File: config.mk
export PLATFORM = asap7
export DESIGN_NAME = sms_gf_power_engine
export DESIGN_NICKNAME = d
export VERILOG_FILES = /design/src/rtl/sms_gf_pkg.sv /design/src/rtl/sms_gf_mul.sv /design/src/rtl/sms_gf_power_engine.sv
export SDC_FILE = /design/constraint.sdc
export NUM_CORES = 1
export LEC_CHECK = 0
export BUFFER_PORTS_ARGS = -buffer_cell BUFx4_ASAP7_75t_R
export CORE_AREA = 1 1 9.7 11.6
export CORNER = BC
export DETAILED_ROUTE_END_ITERATION = 8
export DIE_AREA = 0 0 10.7 12.6
export PLACE_DENSITY = 0.72
export SYNTH_ARGS = -nofsm -noshare
export SYNTH_HDL_FRONTEND = slang
export SYNTH_HIERARCHICAL = 1
export SYNTH_MINIMUM_KEEP_SIZE = 0
export SYNTH_SLANG_ARGS = --single-unit
File: constraint.sdc
# times in ps, capacitances in fF
create_clock -name clk -period 260 [get_ports clk]
set_input_delay 26 -clock clk [delete_from_list [all_inputs] [get_ports clk]]
set_output_delay 26 -clock clk [all_outputs]
set_load 10 [all_outputs]
File: src/rtl/sms_gf_pkg.sv
// Shared definitions for the GF(2^N) power engine and its helpers.
//   state_e          : engine FSM state (IDLE / RUN / DONE)
//   GF_DEFAULT_POLY  : x^6 + x + 1, default reduction polynomial for N=6
//   gf_cnt_w(n)      : width of an exponent bit index counter for an n-bit field
package sms_gf_pkg;

    typedef enum logic [1:0] {
        ST_IDLE = 2'd0,
        ST_RUN  = 2'd1,
        ST_DONE = 2'd2
    } state_e;

    localparam logic [6:0] GF_DEFAULT_POLY = 7'b1000011;

    // Index counter must hold n-1; never narrower than one bit.
    function automatic int unsigned gf_cnt_w(input int unsigned n);
        return (n <= 2) ? 1 : $clog2(n);
    endfunction

endpackage

File: src/rtl/sms_gf_mul.sv
// Combinational GF(2^N) multiplier, polynomial basis.
//   a_i, b_i : operands (N bits)
//   p_o      : a_i * b_i mod POLY (N bits)
// Horner form, MSB of b first: shift-and-reduce, then conditionally add a.
module sms_gf_mul
    import sms_gf_pkg::*;
#(
    parameter int unsigned N    = 6,
    parameter logic [N:0]  POLY = (N+1)'(GF_DEFAULT_POLY)
) (
    input  logic [N-1:0] a_i,
    input  logic [N-1:0] b_i,
    output logic [N-1:0] p_o
);

    logic [N-1:0] acc;

    always_comb begin
        acc = '0;
        for (int i = N - 1; i >= 0; i--) begin
            // x*acc: drop x^N and fold it back in as the low terms of POLY
            acc = (acc << 1) ^ (acc[N-1] ? POLY[N-1:0] : '0);
            if (b_i[i]) acc = acc ^ a_i;
        end
        p_o = acc;
    end

endmodule

File: src/rtl/sms_gf_power_engine.sv
// Sequential y = x^e in GF(2^N), one exponent bit per cycle, MSB first.
//   clk, rst_n            : clock, async active-low reset
//   in_valid/in_ready     : operand handshake (in_x base, in_exp exponent)
//   out_valid/out_ready   : result handshake (out_y = in_x^in_exp)
//   busy                  : engine in RUN or DONE
// Every RUN cycle does one square and one multiply; the multiply operand is
// muxed to 1 for zero exponent bits so timing/activity never depend on data.
module sms_gf_power_engine
    import sms_gf_pkg::*;
#(
    parameter int unsigned N    = 6,
    parameter logic [N:0]  POLY = (N+1)'(GF_DEFAULT_POLY)
) (
    input  logic         clk,
    input  logic         rst_n,
    input  logic         in_valid,
    output logic         in_ready,
    input  logic [N-1:0] in_x,
    input  logic [N-1:0] in_exp,
    output logic         out_valid,
    input  logic         out_ready,
    output logic [N-1:0] out_y,
    output logic         busy
);

    if (N < 2 || N > 16) begin : g_bad_n
        $error("sms_gf_power_engine: N must be in 2..16");
    end
    if (POLY[N] != 1'b1) begin : g_bad_poly
        $error("sms_gf_power_engine: POLY[N] must be 1");
    end

    localparam int unsigned   IW  = gf_cnt_w(N);
    localparam logic [N-1:0]  ONE = N'(1);

    state_e        state_q, state_d;
    logic [N-1:0]  x_q, x_d;
    logic [N-1:0]  exp_q, exp_d;
    logic [N-1:0]  acc_q, acc_d;
    logic [N-1:0]  y_q, y_d;
    logic [IW-1:0] idx_q, idx_d;

    logic [N-1:0]  sq;
    logic [N-1:0]  mop;
    logic [N-1:0]  prod;

    sms_gf_mul #(.N(N), .POLY(POLY)) u_sq (
        .a_i (acc_q),
        .b_i (acc_q),
        .p_o (sq)
    );

    assign mop = exp_q[idx_q] ? x_q : ONE;

    sms_gf_mul #(.N(N), .POLY(POLY)) u_mul (
        .a_i (sq),
        .b_i (mop),
        .p_o (prod)
    );

    // in_ready is gated by rst_n so it reads 0 for the whole reset window.
    assign in_ready  = rst_n && (state_q == ST_IDLE);
    assign out_valid = (state_q == ST_DONE);
    assign busy      = (state_q != ST_IDLE);
    assign out_y     = y_q;

    always_comb begin
        state_d = state_q;
        x_d     = x_q;
        exp_d   = exp_q;
        acc_d   = acc_q;
        y_d     = y_q;
        idx_d   = idx_q;
        case (state_q)
            ST_IDLE: begin
                if (in_valid && in_ready) begin
                    x_d     = in_x;
                    exp_d   = in_exp;
                    acc_d   = ONE;
                    idx_d   = IW'(N - 1);
                    state_d = ST_RUN;
                end
            end
            ST_RUN: begin
                acc_d = prod;
                idx_d = idx_q - 1'b1;
                if (idx_q == '0) begin
                    y_d     = prod;
                    idx_d   = '0;
                    state_d = ST_DONE;
                end
            end
            ST_DONE: begin
                if (out_ready) state_d = ST_IDLE;
            end
            default: state_d = ST_IDLE;
        endcase
    end

    always_ff @(posedge clk or negedge rst_n) begin
        if (!rst_n) begin
            state_q <= ST_IDLE;
            x_q     <= '0;
            exp_q   <= '0;
            acc_q   <= '0;
            y_q     <= '0;
            idx_q   <= '0;
        end else begin
            state_q <= state_d;
            x_q     <= x_d;
            exp_q   <= exp_d;
            acc_q   <= acc_d;
            y_q     <= y_d;
            idx_q   <= idx_d;
        end
    end

endmodule

==> metrics.yaml, run 1 <==
outcome:
  outcome: "complete, but fails checks"
  violations: "negative setup slack"
route:
  ant_nets: 0
  drc: 0
  dr.pass1.iters: 4
  num_vias: 2382
  dr.first_iter.drc_count: 40
  wl_per_cell_um: 1.40
  viasPerCell: 5.38
  wl_um: 621
timing:
  worst_clock_skew_ps: 3.31
  max_slew_margin_pct: 75.9
  hold_viol_final: 0
  finalMaxSlewViolations: 0
  setup_tns_ps: -477
  worst_pin_slew_ps: 77.0
  clock.fmax_mhz: 3290
  rsz0062_at_grt: "true"
  fin_crit_sh_pct: 117
  period_needed_ps: 304
  setup_viol: 12
  timing.final.ws_setup_ps: -43.8
global_routing:
  grt_pass1_wl_mm: 1.11
  gr-max-usage-layer: "M3"
  grt_overflow_total: 0
  grt_use_m2_pct: 13.3
  grt_pass1_vias: 2449
  grt_util_all_layers_pct: 6.23
  gr-usage-m4_pct: 1.89
  grt_max_degree: 32
  gr-usage-m3_pct: 13.8
yosys:
  yosys_most_used_dff: "DFFASRHQNx1"
  ys_async_sr_fraction_pct: 100
  syn_inst: 285
  synth.most_common_cell: "AND2x2"
  seq_area_frac_synth_pct: 28.2
  ys_types: 25
  ys_top_cells_by_count: "AND2x2 (70), XNOR2x2 (37), DFFASRHQNx1 (29), XNOR2x1 (29), INVx1 (22)"
  synth_top_area_cell: "DFFASRHQNx1"
  synth_top_area_share_pct: 28.2
  synth_area_leaders: "DFFASRHQNx1 (28%), AND2x2 (16%), XNOR2x2 (15%), XNOR2x1 (13%), NOR2x1 (3.8%)"
  postSynthAreaPerCell_um2: 0.137
  ys_ff_latch: 29
  yosysWarningCount: 34
  syn_area_um2: 39.0
placement:
  numPortBuffers: 24
  place_inst: 424
  pre_cts_ws_ps: -45.4
  place.gp.congestion: 0.571
  dp_hpwl_um: 478
finish:
  nFillCells: 479
  fin_cells: 443
  post-route-util_pct: 54.0
  syn_to_final_growth_pct: 22.8
  finalNetCount: 382
  n_antenna_cell: 0
  drive_above_1_share_pct: 54.0
die:
  die_area_um2: 135
  die_h_um: 12.6
  core_um2: 88.6
  rows: 38
  dieWidth_um: 10.7
  ios: 25
  start_util_pct: 44.0
critical_path:
  critical_path_peak_fanout: 6
  arrival_ps: 329
  start_kind: "flop"
  crit_type: "flop to flop"
  cp-end-kind: "flop"
  cp.required_ps: 285
clock_network:
  clkTransAtPathRegs_ps: 23
  cts_sinks: 29
  cts_buffer_depth: 2
  insertion_delay_ps: 37
  htreeDepth: 2
  cts_tree: "built"
  cts_buffers: 5
  ctsRootBufferMaster: "BUFx2"
min_path:
  hold_class: "input port to flop"
run:
  maxCapViolCount: 0
## final cells by class
class / count / area, µm² / area share, %
clock buffer: 7 / 0.831 / 1.74
clock inverter: 1 / 0.0875 / 0.183
inverter: 23 / 1.15 / 2.40
multi-input combinational: 224 / 26.2 / 54.6
sequential: 29 / 11.0 / 23.0
tap: 76 / 2.22 / 4.63
tie: 29 / 1.27 / 2.65
timing repair buffer: 51 / 5.03 / 10.5
timing repair inverter: 3 / 0.160 / 0.335
## routing by layer
| metal | part of all wire (%) | wire [µm] | vias up |
|---|---|---|---|
| M1 | - | - | 980 |
| M2 | 37 | 230 | 1309 |
| M3 | 56 | 348 | 79 |
| M4 | 5.3 | 33 | 14 |
| M5 | 1.4 | 9 | 0 |
| M6 | 0 | 0 | 0 |
| M7 | 0 | 0 | - |
## kinds of logic (layout without fill, tap and decap cells)
family | count (synthesis) | in the layout | share of synthesized area [%]
simple gates | 118 | 118 | 27.8
xor+xnor | 66 | 66 | 28.2
compound gates | 40 | 40 | 10.6
buf+inv | 31 | 85 | 5.12
flops | 29 | 29 | 28.2
other cells | 1 | 29 | 0.112
## critical path, stage by stage (launching register included)
cell and delay (ps):
DFFASRHQNx1 54, INVx3 15, BUFx3 15, AND2x2 14
XNOR2x2 21, XNOR2x2 29, XNOR2x1 23, AND2x2 21
XNOR2x2 22, XNOR2x1 18, XNOR2x1 19, XNOR2x1 19
AO32x1 20
## flip-flops by register name, summed over array words and instances (netlist names)
name / cells
out_y: 6
state_q: 2
exp_q: 6
acc_q: 6
idx_q: 3
x_q: 6
## per-stage QoR
step	instance area [µm²]	hold slack [ps]
2_1_floorplan	40.5	9.10
3_3_place_gp	45.9	37.3
6_report	47.9	3.87
4_1_cts	47.6	3.70
3_5_place_dp	45.9	37.6
5_1_grt	47.9	1.67
## placed cells by master, fill, tap and decap left out, drive strengths merged
| cell type | n |
|---|---|
| OR2 | 3 |
| XNOR2 | 66 |
| AO21 | 15 |
| OA21 | 11 |
| TIEHI | 29 |
| OR4 | 1 |
| NOR2 | 17 |
| AO22 | 1 |
| AND2 | 72 |
| OA222 | 1 |
| NAND2 | 20 |
| OAI21 | 4 |
| AND4 | 1 |
| DFFASRHQN | 29 |
| AO32 | 8 |
| INV | 27 |
| BUF | 58 |
| OR3 | 3 |
| AND3 | 1 |
## worst paths after layout
path	cells past startpoint	to	from	slack, ps
worst max-delay path	12	acc_q[3]$_DFFE_PN0P_	acc_q[4]$_DFFE_PN0P_	-44
worst min-delay path	2	exp_q[5]$_DFFE_PN0P_	in_exp[5]	4
worst max register to register	12	acc_q[3]$_DFFE_PN0P_	acc_q[4]$_DFFE_PN0P_	-44
worst min register to register	2	out_y[3]$_DFFE_PN0P_	out_y[3]$_DFFE_PN0P_	49
max in group asynchronous	2	out_y[5]$_DFFE_PN0P_	rst_n	236
min in group asynchronous	2	exp_q[2]$_DFFE_PN0P_	rst_n	7
## what timing repair did
item                       4_1_cts  5_1_grt
gates resized for setup          5        3
hold buffers                     1        0
pin swaps                        3        6
hold endpoints to repair        29        0
gates cloned                     3        0
setup buffers                    5        2
setup endpoints to repair       12       12
Power of run 1 is not shown: default switching activity piles up to over one toggle a cycle in this logic, so the estimate is an artifact.
==> run 2, diff against run 1 <==
--- a/config.mk
+++ b/config.mk
@@ -6,10 +6,10 @@
 export NUM_CORES = 1
 export LEC_CHECK = 0
 export BUFFER_PORTS_ARGS = -buffer_cell BUFx4_ASAP7_75t_R
-export CORE_AREA = 1 1 9.7 11.6
+export CORE_AREA = 1.2 1.2 9.9 11.8
 export CORNER = BC
 export DETAILED_ROUTE_END_ITERATION = 8
-export DIE_AREA = 0 0 10.7 12.6
+export DIE_AREA = 0 0 11.1 13
 export PLACE_DENSITY = 0.72
 export SYNTH_ARGS = -nofsm -noshare
 export SYNTH_HDL_FRONTEND = slang
==> metrics.yaml, run 2 (synthesis results as in run 1) <==
clock_network:
  cts_buffer_depth: 2  # unchanged
  clkTransAtPathRegs_ps: 22  # about the same
  ctsRootBufferMaster: "BUFx2"
  cts_buffers: 5  # unchanged
  cts_tree: "built"
  cts_sinks: 29  # unchanged
  htreeDepth: 2  # unchanged
  insertion_delay_ps: 37  # about the same
critical_path:
  worstPathBufferInverterCount: 1  # -1
  cp.required_ps: 286  # about the same
  reg2reg_from: "acc_q[2]$_DFFE_PN0P_"
  critPathSlowestCell: "DFFASRHQNx1"
  ff2ff_path_depth: 12  # unchanged
  worst_path_most_repeated_cell: "XNOR2x1"
  arrival_ps: 330  # about the same
  crit_start: "acc_q[2]$_DFFE_PN0P_"
  path_cells: "INVx3 > AND2x2 > XNOR2x2 > XNOR2x1 > XNOR2x1 > XNOR2x1 > AND2x2 > XNOR2x1 > XNOR2x2 > XNOR2x1 > XNOR2x1 > AO32x1"
  cp_num_cells: 12  # unchanged
  crit_type: "flop to flop"
  start_kind: "flop"
  slowest_delay_ps: 55  # about the same
  cp_top_family: "XOR/XNOR gates"
  cp-end-kind: "flop"
  critical_path_peak_fanout: 7  # +1
global_routing:
  gr-usage-m4_pct: 1.64  # -0.25 points
  grt_util_all_layers_pct: 5.71  # -0.52 points
  grt_pass1_vias: 2349  # -4.1%
  gr-usage-m3_pct: 12.9  # -0.87 points
  gr-max-usage-layer: "M3"
  grt_pass1_wl_mm: 1.08  # -3.0%
  grt_use_m2_pct: 11.7  # -1.6 points
  grt_overflow_total: 0  # unchanged
  grt_max_degree: 32  # unchanged
route:
  wl_per_cell_um: 1.43  # +1.7%
  num_vias: 2416  # +1.4%
  wl_um: 626  # +0.81%
  viasPerCell: 5.50  # +2.4%
  drc: 0  # unchanged
  dr.pass1.iters: 3  # -1
  ant_nets: 0  # unchanged
  dr.first_iter.drc_count: 51  # +28%
timing:
  timing.final.ws_setup_ps: -44.3  # -0.527 ps
  finalMaxSlewViolations: 0  # unchanged
  hold_viol_final: 0  # unchanged
  clock.fmax_mhz: 3290  # -0.17%
  setup_viol: 12  # unchanged
  worst_clock_skew_ps: 2.93  # -0.386 ps
  max_slew_margin_pct: 75.8  # -0.13 points
  setup_tns_ps: -489  # -11.6 ps
  rsz0062_at_grt: "true"
  worst_pin_slew_ps: 77.4  # +0.413 ps
  period_needed_ps: 304  # +0.527 ps
  fin_crit_sh_pct: 117  # +0.20 points
die:
  dieWidth_um: 11.1  # +3.7%
  ios: 25  # unchanged
  start_util_pct: 44.0  # unchanged
  die_area_um2: 144  # +7.0%
  die_h_um: 13  # +3.2%
  rows: 38  # unchanged
  core_um2: 88.6  # unchanged
min_path:
  whs_path_depth: 2  # unchanged
  hp-start: "in_exp[0]"
  hold_class: "input port to flop"
placement:
  numPortBuffers: 24  # unchanged
  dp_hpwl_um: 488  # +2.1%
  place.gp.congestion: 0.536  # -6.0%
  pre_cts_ws_ps: -43.4  # +2.03 ps
outcome:
  violations: "negative setup slack"
  outcome: "complete, but fails checks"
finish:
  layout_commonest_cell: "AND2x2"
  nFillCells: 471  # -1.7%
  finalNetCount: 378  # -1.0%
  syn_to_final_growth_pct: 21.0
  drive_above_1_share_pct: 53.4  # -0.51 points
  final_cell_mix: "AND2x2 (68), XNOR2x2 (37), DFFASRHQNx1 (29), TIEHIx1 (29), XNOR2x1 (29)"
  n_antenna_cell: 0  # unchanged
run:
  maxCapViolCount: 0  # unchanged
==> run 2: layer usage <==
layer / part of all wire, % / wire length (µm)
M7: 0 / 0
M6: 0 / 0
M5: 2.2 / 14
M4: 5.9 / 37
M3: 55 / 345
M2: 37 / 229
==> run 2: worst register-to-register path: stages, from the launching register on <==
cell and delay [ps]:
DFFASRHQNx1 55, INVx3 15, AND2x2 18, XNOR2x2 26, XNOR2x1 17, XNOR2x1 19
XNOR2x1 24, AND2x2 23, XNOR2x1 15, XNOR2x2 25, XNOR2x1 20, XNOR2x1 18
AO32x1 19
==> run 2: worst paths after layout <==
kind / endpoint / slack [ps]
setup / recovery: acc_q[2]$_DFFE_PN0P_ / -44
hold / removal: exp_q[0]$_DFFE_PN0P_ / 4
setup reg to reg: acc_q[2]$_DFFE_PN0P_ / -44
hold reg to reg: out_y[3]$_DFFE_PN0P_ / 49
max in group asynchronous: acc_q[5]$_DFFE_PN0P_ / 234
min in group asynchronous: exp_q[0]$_DFFE_PN0P_ / 7
==> run 2: timing repair <==
action,4_1_cts,5_1_grt
hold endpoints to repair,29,0
setup endpoints to repair,12,12
pin swaps,6,11
gates cloned,2,0
setup buffers,2,1
gates resized for setup,6,0
hold buffers,1,0
==> run 2: area by class of cell <==
class	count	area [µm²]	share of cell area, %
multi-input cells	224	26.1	55.3
flip-flops and latches	29	11.0	23.3
repair buffers	48	4.68	9.91
well taps	76	2.22	4.69
tie cells	29	1.27	2.69
inverters	23	1.17	2.47
clock buffers	7	0.612	1.30
repair inverters	2	0.102	0.216
clock inverters	1	0.0729	0.154
==> run 2: metrics by stage <==
step,utilization [%],instances,hold WS [ps],area [µm²]
2_1_floorplan,-,313,9.10,40.5
3_3_place_gp,51.8,425,37.2,46.0
3_5_place_dp,51.8,425,37.9,46.0
4_1_cts,53.2,438,3.83,47.1
5_1_grt,53.3,439,1.82,47.2
6_report,53.3,439,4.47,47.2
Power of run 2 is left out for the same reason.
